**config.mk**
```make
export PLATFORM = asap7
export DESIGN_NAME = alu_share_arb_flat
export DESIGN_NICKNAME = d
export VERILOG_FILES = /design/src/rtl/alu_share_arb_if.sv /design/src/rtl/alu_share_arb.sv /design/src/flat_wrapper.sv
export SDC_FILE = /design/constraint.sdc
export NUM_CORES = 1
export LEC_CHECK = 0
export BUFFER_PORTS_ARGS = -buffer_cell BUFx2_ASAP7_75t_R
export CAP_MARGIN = 15
export CORE_MARGIN = 1
export CORE_UTILIZATION = 35
export CORNER = BC
export DETAILED_ROUTE_END_ITERATION = 12
export GPL_TIMING_DRIVEN = 1
export PLACE_DENSITY = 0.8
export SYNTH_ARGS = -nofsm -noshare
export SYNTH_HDL_FRONTEND = slang
export SYNTH_SLANG_ARGS = --single-unit
```
**constraint.sdc**
```tcl
# times in ps, capacitances in fF
create_clock -name clk -period 210 [get_ports clk]
set_input_delay 21 -clock clk [delete_from_list [all_inputs] [get_ports clk]]
set_output_delay 21 -clock clk [all_outputs]
set_load 1 [all_outputs]
```
**src/rtl/alu_share_arb_if.sv**
```systemverilog
// Bundle of request, shared-ALU and response signals for alu_share_arb.
// The arbiter uses the slave modport; a requester/ALU/consumer environment
// uses the master modport.
interface alu_share_arb_if #(
    parameter int TAG_W = 4
);
    // requester 0 (EXE pipeline)
    logic             r0_valid;
    logic             r0_ready;
    logic [3:0]       r0_opc;
    logic             r0_sel_pc;
    logic [31:0]      r0_pc;
    logic [31:0]      r0_reg1;
    logic [31:0]      r0_src2;
    logic [TAG_W-1:0] r0_tag;

    // requester 1 (auxiliary address/compare unit)
    logic             r1_valid;
    logic             r1_ready;
    logic [3:0]       r1_opc;
    logic             r1_sel_pc;
    logic [31:0]      r1_pc;
    logic [31:0]      r1_reg1;
    logic [31:0]      r1_src2;
    logic [TAG_W-1:0] r1_tag;

    // shared combinational ALU
    logic [3:0]       alu_opc;
    logic             alu_sel_pc;
    logic [31:0]      alu_pc;
    logic [31:0]      alu_reg1;
    logic [31:0]      alu_src2;
    logic [31:0]      alu_result;

    // response channel
    logic             rsp_valid;
    logic             rsp_ready;
    logic             rsp_id;
    logic [TAG_W-1:0] rsp_tag;
    logic [31:0]      rsp_data;

    modport slave (
        input  r0_valid, r0_opc, r0_sel_pc, r0_pc, r0_reg1, r0_src2, r0_tag,
        output r0_ready,
        input  r1_valid, r1_opc, r1_sel_pc, r1_pc, r1_reg1, r1_src2, r1_tag,
        output r1_ready,
        output alu_opc, alu_sel_pc, alu_pc, alu_reg1, alu_src2,
        input  alu_result,
        output rsp_valid, rsp_id, rsp_tag, rsp_data,
        input  rsp_ready
    );

    modport master (
        output r0_valid, r0_opc, r0_sel_pc, r0_pc, r0_reg1, r0_src2, r0_tag,
        input  r0_ready,
        output r1_valid, r1_opc, r1_sel_pc, r1_pc, r1_reg1, r1_src2, r1_tag,
        input  r1_ready,
        input  alu_opc, alu_sel_pc, alu_pc, alu_reg1, alu_src2,
        output alu_result,
        input  rsp_valid, rsp_id, rsp_tag, rsp_data,
        output rsp_ready
    );
endinterface

```
**src/rtl/alu_share_arb.sv**
```systemverilog
// Round-robin arbiter sharing one combinational RV32I ALU between the EXE
// pipeline (requester 0) and an auxiliary address/compare unit (requester 1).
// The granted request drives the ALU; its result is captured in a single
// response register so a result appears exactly one cycle after acceptance.
// Optional macro ALU_ARB_STATS_EN adds accept/stall counters.
module alu_share_arb #(
    parameter int TAG_W = 4
) (
    input  logic        clk,
    input  logic        reset,
    alu_share_arb_if.slave bus
`ifdef ALU_ARB_STATS_EN
    ,
    output logic [31:0] stat_gnt0,
    output logic [31:0] stat_gnt1,
    output logic [31:0] stat_stall
`endif
);

    logic             rsp_valid_reg;
    logic             rsp_id_reg;
    logic [TAG_W-1:0] rsp_tag_reg;
    logic [31:0]      rsp_data_reg;
    logic             last_grant_reg;

    logic             can_issue;
    logic             has_grant;
    logic             gnt;
    logic             accept;
    logic [TAG_W-1:0] gnt_tag;

    // Output stage is free when empty or being drained this cycle.
    assign can_issue = !rsp_valid_reg || bus.rsp_ready;

    // Round-robin grant: contention goes to whoever did not win last.
    always_comb begin
        has_grant = bus.r0_valid | bus.r1_valid;
        gnt       = 1'b0;
        if (bus.r0_valid && bus.r1_valid)
            gnt = ~last_grant_reg;
        else if (bus.r1_valid)
            gnt = 1'b1;
    end

    // Readies are held low during reset so nothing is accepted then.
    assign accept       = reset && can_issue && has_grant;
    assign bus.r0_ready = accept && !gnt;
    assign bus.r1_ready = accept && gnt;
    assign gnt_tag      = gnt ? bus.r1_tag : bus.r0_tag;

    // Mux the granted request onto the ALU even while stalled; zeros otherwise.
    always_comb begin
        bus.alu_opc    = 4'd0;
        bus.alu_sel_pc = 1'b0;
        bus.alu_pc     = 32'd0;
        bus.alu_reg1   = 32'd0;
        bus.alu_src2   = 32'd0;
        if (has_grant) begin
            if (gnt) begin
                bus.alu_opc    = bus.r1_opc;
                bus.alu_sel_pc = bus.r1_sel_pc;
                bus.alu_pc     = bus.r1_pc;
                bus.alu_reg1   = bus.r1_reg1;
                bus.alu_src2   = bus.r1_src2;
            end else begin
                bus.alu_opc    = bus.r0_opc;
                bus.alu_sel_pc = bus.r0_sel_pc;
                bus.alu_pc     = bus.r0_pc;
                bus.alu_reg1   = bus.r0_reg1;
                bus.alu_src2   = bus.r0_src2;
            end
        end
    end

    // Response register: load on accept (replacing a drained entry in the
    // same edge), clear valid on a plain drain, otherwise hold.
    always_ff @(posedge clk or negedge reset) begin
        if (!reset) begin
            rsp_valid_reg  <= 1'b0;
            rsp_id_reg     <= 1'b0;
            rsp_tag_reg    <= '0;
            rsp_data_reg   <= 32'd0;
            last_grant_reg <= 1'b1;
        end else if (accept) begin
            rsp_valid_reg  <= 1'b1;
            rsp_id_reg     <= gnt;
            rsp_tag_reg    <= gnt_tag;
            rsp_data_reg   <= bus.alu_result;
            last_grant_reg <= gnt;
        end else if (rsp_valid_reg && bus.rsp_ready) begin
            rsp_valid_reg  <= 1'b0;
        end
    end

    assign bus.rsp_valid = rsp_valid_reg;
    assign bus.rsp_id    = rsp_id_reg;
    assign bus.rsp_tag   = rsp_tag_reg;
    assign bus.rsp_data  = rsp_data_reg;

`ifdef ALU_ARB_STATS_EN
    // Wrapping counters of accepts per requester and of stalled request cycles.
    always_ff @(posedge clk or negedge reset) begin
        if (!reset) begin
            stat_gnt0  <= 32'd0;
            stat_gnt1  <= 32'd0;
            stat_stall <= 32'd0;
        end else begin
            if (accept && !gnt)
                stat_gnt0 <= stat_gnt0 + 32'd1;
            if (accept && gnt)
                stat_gnt1 <= stat_gnt1 + 32'd1;
            if (has_grant && !accept)
                stat_stall <= stat_stall + 32'd1;
        end
    end
`endif

endmodule

```
**src/flat_wrapper.sv**
```systemverilog
// flat-port wrapper written by rule: the top's interface ports become plain ports
module alu_share_arb_flat 
#(
    parameter int TAG_W = 4
)
  (clk, reset, bus_r0_valid, bus_r0_opc, bus_r0_sel_pc, bus_r0_pc, bus_r0_reg1, bus_r0_src2, bus_r0_tag, bus_r0_ready, bus_r1_valid, bus_r1_opc, bus_r1_sel_pc, bus_r1_pc, bus_r1_reg1, bus_r1_src2, bus_r1_tag, bus_r1_ready, bus_alu_opc, bus_alu_sel_pc, bus_alu_pc, bus_alu_reg1, bus_alu_src2, bus_alu_result, bus_rsp_valid, bus_rsp_id, bus_rsp_tag, bus_rsp_data, bus_rsp_ready);
  alu_share_arb_if #(.TAG_W(TAG_W)) bus_i ();
  input  logic clk;
  input  logic reset;
  input wire logic [$bits(bus_i.r0_valid)-1:0] bus_r0_valid;
  input wire logic [$bits(bus_i.r0_opc)-1:0] bus_r0_opc;
  input wire logic [$bits(bus_i.r0_sel_pc)-1:0] bus_r0_sel_pc;
  input wire logic [$bits(bus_i.r0_pc)-1:0] bus_r0_pc;
  input wire logic [$bits(bus_i.r0_reg1)-1:0] bus_r0_reg1;
  input wire logic [$bits(bus_i.r0_src2)-1:0] bus_r0_src2;
  input wire logic [$bits(bus_i.r0_tag)-1:0] bus_r0_tag;
  output wire logic [$bits(bus_i.r0_ready)-1:0] bus_r0_ready;
  input wire logic [$bits(bus_i.r1_valid)-1:0] bus_r1_valid;
  input wire logic [$bits(bus_i.r1_opc)-1:0] bus_r1_opc;
  input wire logic [$bits(bus_i.r1_sel_pc)-1:0] bus_r1_sel_pc;
  input wire logic [$bits(bus_i.r1_pc)-1:0] bus_r1_pc;
  input wire logic [$bits(bus_i.r1_reg1)-1:0] bus_r1_reg1;
  input wire logic [$bits(bus_i.r1_src2)-1:0] bus_r1_src2;
  input wire logic [$bits(bus_i.r1_tag)-1:0] bus_r1_tag;
  output wire logic [$bits(bus_i.r1_ready)-1:0] bus_r1_ready;
  output wire logic [$bits(bus_i.alu_opc)-1:0] bus_alu_opc;
  output wire logic [$bits(bus_i.alu_sel_pc)-1:0] bus_alu_sel_pc;
  output wire logic [$bits(bus_i.alu_pc)-1:0] bus_alu_pc;
  output wire logic [$bits(bus_i.alu_reg1)-1:0] bus_alu_reg1;
  output wire logic [$bits(bus_i.alu_src2)-1:0] bus_alu_src2;
  input wire logic [$bits(bus_i.alu_result)-1:0] bus_alu_result;
  output wire logic [$bits(bus_i.rsp_valid)-1:0] bus_rsp_valid;
  output wire logic [$bits(bus_i.rsp_id)-1:0] bus_rsp_id;
  output wire logic [$bits(bus_i.rsp_tag)-1:0] bus_rsp_tag;
  output wire logic [$bits(bus_i.rsp_data)-1:0] bus_rsp_data;
  input wire logic [$bits(bus_i.rsp_ready)-1:0] bus_rsp_ready;
  assign bus_i.r0_valid = bus_r0_valid;
  assign bus_i.r0_opc = bus_r0_opc;
  assign bus_i.r0_sel_pc = bus_r0_sel_pc;
  assign bus_i.r0_pc = bus_r0_pc;
  assign bus_i.r0_reg1 = bus_r0_reg1;
  assign bus_i.r0_src2 = bus_r0_src2;
  assign bus_i.r0_tag = bus_r0_tag;
  assign bus_r0_ready = bus_i.r0_ready;
  assign bus_i.r1_valid = bus_r1_valid;
  assign bus_i.r1_opc = bus_r1_opc;
  assign bus_i.r1_sel_pc = bus_r1_sel_pc;
  assign bus_i.r1_pc = bus_r1_pc;
  assign bus_i.r1_reg1 = bus_r1_reg1;
  assign bus_i.r1_src2 = bus_r1_src2;
  assign bus_i.r1_tag = bus_r1_tag;
  assign bus_r1_ready = bus_i.r1_ready;
  assign bus_alu_opc = bus_i.alu_opc;
  assign bus_alu_sel_pc = bus_i.alu_sel_pc;
  assign bus_alu_pc = bus_i.alu_pc;
  assign bus_alu_reg1 = bus_i.alu_reg1;
  assign bus_alu_src2 = bus_i.alu_src2;
  assign bus_i.alu_result = bus_alu_result;
  assign bus_rsp_valid = bus_i.rsp_valid;
  assign bus_rsp_id = bus_i.rsp_id;
  assign bus_rsp_tag = bus_i.rsp_tag;
  assign bus_rsp_data = bus_i.rsp_data;
  assign bus_i.rsp_ready = bus_rsp_ready;
  alu_share_arb #(.TAG_W(TAG_W)) u_core (.clk(clk), .reset(reset), .bus(bus_i));
endmodule
```
==> metrics.cfg, run 1 <==
[status]
status = complete, but fails checks
failed_checks = setup timing

[pwr]
comb_power_share_pct = 55.2
switching_power_uw = 376.0
leakagePower_uw = 0.04556
clkPwrFrac_pct = 17.6
pwr-share-seq_pct = 27.2
p_sw_share_pct = 33.58
peakVddDrop_v = 0.005542
power_density_mw_per_mm2 = 13890
internal_power_uw = 743.7
p_total_uw = 1120

[hold_path]
min_delay_path_depth = 3
min_path_type = in -> reg
hold_start = bus_alu_result[22]

[critical_path]
startpoint = u_core.last_grant_reg
reg2reg_slack_ps = 52
cp_slowest_stage_delay_ps = 49
worstPathRequired_ps = 189
arrival_ps = 193
r2r_start = u_core.bus.rsp_valid
path_cells = OAI21x1, BUFx6f, BUFx12f, AND3x1, AO21x1, BUFx3
worst-r2r-cell-count = 3
cp_max_fo = 22
setup.worst_path.end = bus_alu_reg1[25]
worst-setup-path-type = reg -> out
critPathCaptureType = output pin
cpMaxStageDelayCell = DFFASRHQNx1
rr_endpoint = u_core.bus.rsp_data[16]
worst_setup_path_start_kind = flip-flop

[sta]
fin_skew_ps = 1.730
tightest_slew_ps = 154.9
fin_ws_ps = -4.086
drv_slew = 0
setup_viol = 93
finalCriticalPeriod_ps = 214.1
fin_crit_sh_pct = 101.9
fmax_ghz = 4.671
timing_hold_violations_final = 0
rsz0062_at_grt = true
relSlewSlack_pct = 51.58

[placement]
post_dp_cell_area_um2 = 78.27
hpwl_um = 1755
routabilityCongestion = 0.6456
placed_cells = 905
port_buffers = 387

[synth]
netlist_instances = 415
syn_area_um2 = 46.67
ys_ff_latch = 39
yosys_warnings = 1
synth_cell_types = 15
ys_seq_area_share_pct = 31.68
synth_area_per_cell_um2 = 0.1125

[route]
num_vias = 5989
drt_iter0_markers = 199
drc = 0
postRouteAntennaNets = 0
drt-total-wl_um = 2085
first_pass_iters = 4
vias_per_cell = 6.482
wl_per_cell_um = 2.256

[grt]
grt_max_degree = 84
grt_pass1_wl_um = 2967
groute.usage.overall_pct = 13.11
grt_pass1_vias = 5776
gr-total-overflow = 0

[clock_network]
cts_buffers = 5
h-tree-depth = 2
clock_sinks = 39
clock_latency_ps = 42
cts_buffer_depth = 2
cts_tree = done
clk_pin_slew_ps = 18
cts_root_buffer = BUFx4

[finish]
area_delta_synth_final_pct = 72.69
multi_input_area_um2 = 26.65
antenna_cells = 0
stdcell_count = 924
largest_register_ffs = 32
design_area_um2 = 80.60
drive_gt1_share_pct = 62.38
fill_cells = 762
seq_area_um2 = 14.78
postLayoutCoreUtil_pct = 61.79
layout.nets = 1086

[floorplan]
initial_core_util_pct = 35.78
die_area_um2 = 183.5
coreArea_um2 = 130.4
die_x_um = 13.55
rows = 42
io_pins = 388
die_h_um = 13.55

[run]
drv_cap = 0

[per-stage QoR]
| step | worst slack [ps] | hold slack (ps) | TNS (ps) |
|---|---|---|---|
| finish | -4.086 | 1.514 | -140.6 |
| global route | -10.84 | 0.1919 | -777.3 |
| CTS | -2.758 | 0.7926 | -70.07 |
| detailed placement | 17.24 | 40.45 | 0 |
| global placement | 19.32 | 38.01 | 0 |
| floorplan | 46.07 | -4.792 | 0 |
[cells in the final DEF (no fill, tap or decap)]
master / synthesis / routed
INVx3: 0 / 1
BUFx6f: 4 / 12
NAND2x2: 0 / 1
AND2x2: 33 / 33
BUFx12: 0 / 1
AO21x2: 49 / 49
OA211x2: 4 / 4
AND3x1: 101 / 101
INVx2: 1 / 1
AO21x1: 89 / 89
BUFx2: 32 / 372
OAI21x1: 4 / 4
BUFx3: 6 / 36
BUFx4: 0 / 5
INVx5: 0 / 1
OA21x2: 7 / 7
INVx1: 40 / 40
NAND2x1: 5 / 4
BUFx12f: 0 / 1
DFFASRHQNx1: 39 / 39
TIEHIx1: 1 / 39
[Yosys cell counts]
master,number,share of area [%]
OA21x2,7,1.5
OAI21x1,4,1.0
AO21x2,49,11
TIEHIx1,1,0.094
INVx1,40,3.7
OA211x2,4,1.0
BUFx3,6,1.1
AND3x1,101,19
BUFx2,32,5.0
INVx2,1,0.12
AO21x1,89,17
DFFASRHQNx1,39,32
AND2x2,33,6.2
BUFx6f,4,1.2
NAND2x1,5,0.94
[worst min path at each step]
stage	endpoint	slack, ps
after floorplan	u_core.last_grant_reg	-5
after detailed placement	u_core.bus.rsp_id	40
after CTS	u_core.bus.rsp_data[11]	0.8
final	u_core.bus.rsp_data[22]	2
after global routing	u_core.bus.rsp_data[6]	0.2
after global placement	u_core.bus.rsp_id	38
[what timing repair did]
item,in CTS,in global routing
hold buffers,1,7
endpoints found under the setup margin,103,102
setup buffers,3,0
pin swaps,7,1
gates cloned,0,0
gates resized for setup,18,7
endpoints found under the hold margin,1,7
[layout make-up]
| cell class | count | area share [%] |
|---|---|---|
| clock buffer | 6 | 0.9226 |
| clock inverter | 2 | 0.2171 |
| inverter | 41 | 2.243 |
| multi-input combinational | 292 | 33.07 |
| sequential | 39 | 18.34 |
| tap | 84 | 3.039 |
| tie | 39 | 2.116 |
| timing repair buffer | 421 | 40.05 |
[cells by family (layout without fill, tap and decap cells)]
family,after synthesis,after routing,share of synthesized area [%]
AOI/OAI and AO/OA,153,153,30.93
and+or+nand+nor,139,139,26.05
buffers and inverters,83,470,11.25
DFF,39,39,31.68
other,1,39,0.09372
[worst max-delay path, delay by kind of cell (launching register included)]
kind                   cells  cell delay, ps
AO/OA/AOI/OAI              2              27
AND/OR/NAND/NOR            1              19
flip-flops                 1              49
buffers and inverters      3              49
[power by group through the flow]
| stage | sequential (uW) | combinational, uW | clock [uW] |
|---|---|---|---|
| after floorplan | 308 | 322 | 0 |
| after global placement | 310 | 600 | 0 |
| after detailed placement | 311 | 600 | 0 |
| after CTS | 304 | 614 | 200 |
| after global routing | 306 | 645 | 208 |
| final | 304 | 618 | 197 |
[layer usage]
metal	track usage (%)	wire length, um	part of all wire, %	vias up
M7	0	0	0	-
M6	0	0	0	2
M5	9.672	268	13	2
M4	12.08	454	22	242
M3	20.53	760	36	664
M2	24.16	600	29	2852
M1	-	-	-	2227
(Power assumes the default switching activity.)
==> run 2: changes to the inputs <==
--- a/config.mk
+++ b/config.mk
@@ -13,6 +13,7 @@
 export DETAILED_ROUTE_END_ITERATION = 12
 export GPL_TIMING_DRIVEN = 1
 export PLACE_DENSITY = 0.8
+export SKIP_CTS_REPAIR_TIMING = 1
 export SYNTH_ARGS = -nofsm -noshare
 export SYNTH_HDL_FRONTEND = slang
 export SYNTH_SLANG_ARGS = --single-unit
==> constraint.sdc (replaced) <==
# times in ps, capacitances in fF
create_clock -name clk -period 270 [get_ports clk]
set_input_delay 27 -clock clk [delete_from_list [all_inputs] [get_ports clk]]
set_output_delay 27 -clock clk [all_outputs]
set_load 1 [all_outputs]
==> run 2 against run 1 <==
Against the previous run:
- the run now ends clean
- worst setup slack better by 20 ps
- critical endpoint is now bus_alu_reg1[27]
- non-clock buffer count is 25 lower
- clock-buffer cell count is 1 higher
- largest power group unchanged
- die area unchanged
- critical path depth fell by 1
- wire length shrank 0.43%
==> metrics.cfg, run 2 (synthesis results as in run 1) <==
[status]
status = finished, final reports clean

[sta]
timing_hold_violations_final = 0
relSlewSlack_pct = 52.67
fin_crit_sh_pct = 94.15
setup_viol = 0
fmax_ghz = 3.934
rsz0062_at_grt = false
fin_skew_ps = 2.118
finalCriticalPeriod_ps = 254.2
setup_tns_ps = 0
tightest_slew_ps = 151.4
drv_slew = 0
hold_ws_ps = 4.645

[floorplan]
die_h_um = 13.55
die_area_um2 = 183.5
die_x_um = 13.55
initial_core_util_pct = 35.78
rows = 42
coreArea_um2 = 130.4
io_pins = 388

[finish]
fill_cells = 781
largest_register_ffs = 32
multi_input_area_um2 = 26.59
antenna_cells = 0
layout.nets = 1061
drive_gt1_share_pct = 61.10
final_cell_mix = 387 x BUFx2, 101 x AND3x1, 89 x AO21x1, 49 x AO21x2, 40 x INVx1
seq_area_um2 = 14.78
area_delta_synth_final_pct = 66.20
final_common_cell = BUFx2

[placement]
routabilityCongestion = 0.6344
hpwl_um = 1737
port_buffers = 387

[route]
first_pass_iters = 4
drt_iter0_markers = 166
wl_per_cell_um = 2.309
drt-total-wl_um = 2076
vias_per_cell = 6.556
postRouteAntennaNets = 0
num_vias = 5894
drc = 0

[grt]
m4_usage_pct = 11.88
gr-total-overflow = 0
grtUsagem3_pct = 19.92
grt_max_degree = 102
grt_pass1_vias = 5594
grt_use_m2_pct = 25.26
groute.usage.overall_pct = 13.11
grt_pass1_wl_um = 2961
busiest_layer = M2

[critical_path]
path_cells = OAI21x1, BUFx3, AND3x1, AO21x2, BUFx2
cpMaxStageDelayCell = DFFASRHQNx1
worst-setup-path-type = reg -> out
critPathCaptureType = output pin
crit_buf_inv = 2
arrival_ps = 227
cp_max_fo = 44
worstPathRequired_ps = 243
reg2reg_slack_ps = 94
cp_top_family = flip-flops
cp_slowest_stage_delay_ps = 59
worst_setup_path_start_kind = flip-flop

[pwr]
peakVddDrop_v = 0.004659
leakagePower_uw = 0.04271
power_density_mw_per_mm2 = 10930

[clock_network]
clock_latency_ps = 41
cts_root_buffer = BUFx4
h-tree-depth = 2
cts_buffers = 5
cts_tree = done
cts_buffer_depth = 2
clk_pin_slew_ps = 17
clock_sinks = 39

[hold_path]
min_path_type = in -> reg

[run]
drv_cap = 0

==> run 2: cell count changes in the layout (fill, tap and decap cells not counted) <==
cell and change:
BUFx2 +15, BUFx3 -31, BUFx12f -1, NAND2x2 -1, BUFx8 +1, BUFx6f -8, NAND2x1 +1, INVx5 -1
==> run 2: per-layer routing <==
| layer | wire, um | vias to the layer above |
|---|---|---|
| M1 | - | 2177 |
| M7 | 0 | - |
| M4 | 462 | 230 |
| M2 | 598 | 2798 |
| M5 | 267 | 4 |
| M3 | 747 | 683 |
| M6 | 0 | 2 |
==> run 2: worst register-to-register path: cells and delay by family, from the launching register on <==
kind | cells | stage delay, ps
compound gates | 3 | 76
flops | 1 | 59
buf+inv | 1 | 29
==> run 2: cell type report <==
class                      instances  share of cell area [%]
clock buffer                       7                   1.184
clock inverter                     1                 0.09398
inverter                          41                   2.331
multi-input combinational        292                   34.29
sequential                        39                   19.06
tap                               84                   3.158
tie                               39                   2.199
timing repair buffer             396                   37.69
==> run 2: worst paths after layout <==
kind | from | end | cells past startpoint
worst min-delay path | bus_rsp_ready | u_core.bus.rsp_valid | 3
worst min register to register | u_core.bus.rsp_id | u_core.bus.rsp_id | 1
worst max register to register | u_core.last_grant_reg | u_core.bus.rsp_tag[1] | 4
min in group asynchronous | reset | u_core.bus.rsp_valid | 2
worst max-delay path | u_core.last_grant_reg | bus_alu_reg1[27] | 5
max in group asynchronous | reset | u_core.last_grant_reg | 2
==> run 2: per-stage QoR <==
stage,instance area [um^2],instances,setup slack (ps),power [uW],util (%)
2_1_floorplan,48.33,453,100.1,489.8,-
3_3_place_gp,76.57,891,67.59,691.2,58.71
3_5_place_dp,76.57,891,66.84,692.3,58.71
4_1_cts,77.57,899,20.93,850.9,59.47
5_1_grt,77.57,899,11.28,877.7,59.47
6_report,77.57,899,15.80,848.1,59.47
==> run 2: report_power, final <==
group | leakage [uW] | total (uW) | switching (uW) | internal, uW
combinational | 0.0374 | 451 | 192 | 259
sequential | 0.00450 | 238 | 14.8 | 223
clock | 0.000810 | 159 | 71.6 | 87.7
total | 0.0427 | 848 | 279 | 569
==> run 3: changes to the inputs <==
--- a/config.mk
+++ b/config.mk
@@ -7,8 +7,10 @@
 export LEC_CHECK = 0
 export BUFFER_PORTS_ARGS = -buffer_cell BUFx2_ASAP7_75t_R
 export CAP_MARGIN = 15
+export CELL_PAD_IN_SITES_DETAIL_PLACEMENT = 0
+export CELL_PAD_IN_SITES_GLOBAL_PLACEMENT = 1
 export CORE_MARGIN = 1
-export CORE_UTILIZATION = 35
+export CORE_UTILIZATION = 22
 export CORNER = BC
 export DETAILED_ROUTE_END_ITERATION = 12
 export GPL_TIMING_DRIVEN = 1
==> constraint.sdc (replaced) <==
# times in ps, capacitances in fF
create_clock -name clk -period 215 [get_ports clk]
set_input_delay 21.5 -clock clk [delete_from_list [all_inputs] [get_ports clk]]
set_output_delay 21.5 -clock clk [all_outputs]
set_load 1 [all_outputs]
==> run 3 against run 2 <==
Against the previous run:
- the flow now finishes with violations (hold timing, setup timing)
- clock power increased by 18%
- non-clock buffer count increased by 12
- sequential cell count unchanged
- utilization decreased by 21 points
- combinational power increased by 34%
- worst hold slack got worse by 5.5 ps
==> metrics.cfg, run 3 (synthesis results as in run 1) <==
[grt]
gr-total-overflow = 0
groute.usage.overall_pct = 8.619
grt_pass1_vias = 5469
grt_pass1_wl_um = 3006
grt_max_degree = 102

[route]
drt-total-wl_um = 2095
first_pass_iters = 4
dr_wl_m4_um = 400
postRouteAntennaNets = 0
wl_per_cell_um = 2.245
wl_m3_um = 838
vias_per_cell = 6.159
num_vias = 5746
drc = 0
drt_iter0_markers = 179
wirelength_m2_um = 657

[floorplan]
rows = 53
coreArea_um2 = 207.9
initial_core_util_pct = 22.45
die_h_um = 16.56
die_area_um2 = 274.4
io_pins = 388
die_x_um = 16.56

[placement]
port_buffers = 387
routabilityCongestion = 0.6095
hpwl_um = 1714
post-place-ws_ps = 35.20

[clock_network]
clock_latency_ps = 42
clk_pin_slew_ps = 17
cts_buffers = 5
h-tree-depth = 2
clock_sinks = 39
cts_tree = done
cts_root_buffer = BUFx4
cts_buffer_depth = 2

[finish]
layout.nets = 1073
seq_area_um2 = 14.78
fill_cells = 1155
postLayoutCoreUtil_pct = 38.74
area_delta_synth_final_pct = 72.54
largest_register_ffs = 32
final_common_cell = BUFx2
drive_gt1_share_pct = 61.79
antenna_cells = 0
multi_input_area_um2 = 26.65
final_cell_mix = 359 x BUFx2, 101 x AND3x1, 89 x AO21x1, 49 x AO21x2, 40 x INVx1

[run]
drv_cap = 0

[critical_path]
critPathCaptureType = output pin
worstPathRequired_ps = 194
arrival_ps = 216
worst_setup_path_start_kind = flip-flop
worst-setup-path-type = reg -> out
cp_max_fo = 57

[pwr]
leakagePower_uw = 0.04521
power_density_mw_per_mm2 = 13520
peakVddDrop_v = 0.003142

[sta]
setup_tns_ps = -761.9
timing_hold_violations_final = 1
fmax_ghz = 4.208
hold_ws_ps = -0.8621
drv_slew = 0
finalCriticalPeriod_ps = 237.6
rsz0062_at_grt = true
fin_skew_ps = 2.375
setup_viol = 98
fin_crit_sh_pct = 110.5
fin_ws_ps = -22.64
relSlewSlack_pct = 43.58
tightest_slew_ps = 180.6

[status]
failed_checks = hold timing, setup timing
status = complete, but fails checks

[hold_path]
min_path_type = in -> async

==> run 3: cell types whose count changed in the layout (fill, tap and decap cells not counted) <==
cell     change
BUFx3       +32
BUFx2       -28
BUFx4f       +4
BUFx12f      +3
BUFx6f       +2
BUFx10       +1
BUFx8        -1
INVx3        -1
NAND2x1      -1
NAND2x2      +1
==> run 3: cell type report <==
type                       instances  area share [%]
timing repair buffer             408           39.24
multi-input combinational        292           33.10
sequential                        39           18.36
tap                              106           3.838
inverter                          41           2.245
tie                               39           2.118
clock buffer                       8           1.104
==> run 3: where the power goes <==
part | switching [uW] | internal, uW
registers | 17.3 | 280
clock network | 89.4 | 98.8
logic | 250 | 353
==> run 3: final timing paths <==
kind / start / to / slack (ps) / cells past startpoint
min in group clk: bus_alu_result[31] / u_core.bus.rsp_data[31] / 3 / 3
max reg2reg: u_core.bus.rsp_valid / u_core.bus.rsp_data[28] / 57 / 4
min reg2reg: u_core.bus.rsp_id / u_core.bus.rsp_id / 40 / 1
max: u_core.last_grant_reg / bus_alu_src2[9] / -23 / 4
max in group asynchronous: reset / u_core.last_grant_reg / 159 / 2
min: reset / u_core.bus.rsp_valid / -0.9 / 2
==> run 3: per-layer routing <==
metal	GRT usage (%)	share of wire (%)
M6	0	0
M7	0	0
M3	13.86	40
M5	5.141	9.5
M2	16.10	31
M4	8.258	19
==> run 3: metrics by stage <==
| stage | power, uW | std cells | cell area (um^2) |
|---|---|---|---|
| 2_1_floorplan | 615.1 | 453 | 48.33 |
| 3_3_place_gp | 883.1 | 920 | 78.00 |
| 3_5_place_dp | 882.4 | 920 | 78.00 |
| 4_1_cts | 1070 | 928 | 78.89 |
| 5_1_grt | 1130 | 933 | 80.53 |
| 6_report | 1089 | 933 | 80.53 |
==> run 3: critical path: stages, from the launching register on <==
cell and delay [ps]:
DFFASRHQNx1 50, OA21x2 27, BUFx12f 17, AO21x2 35
BUFx2 15
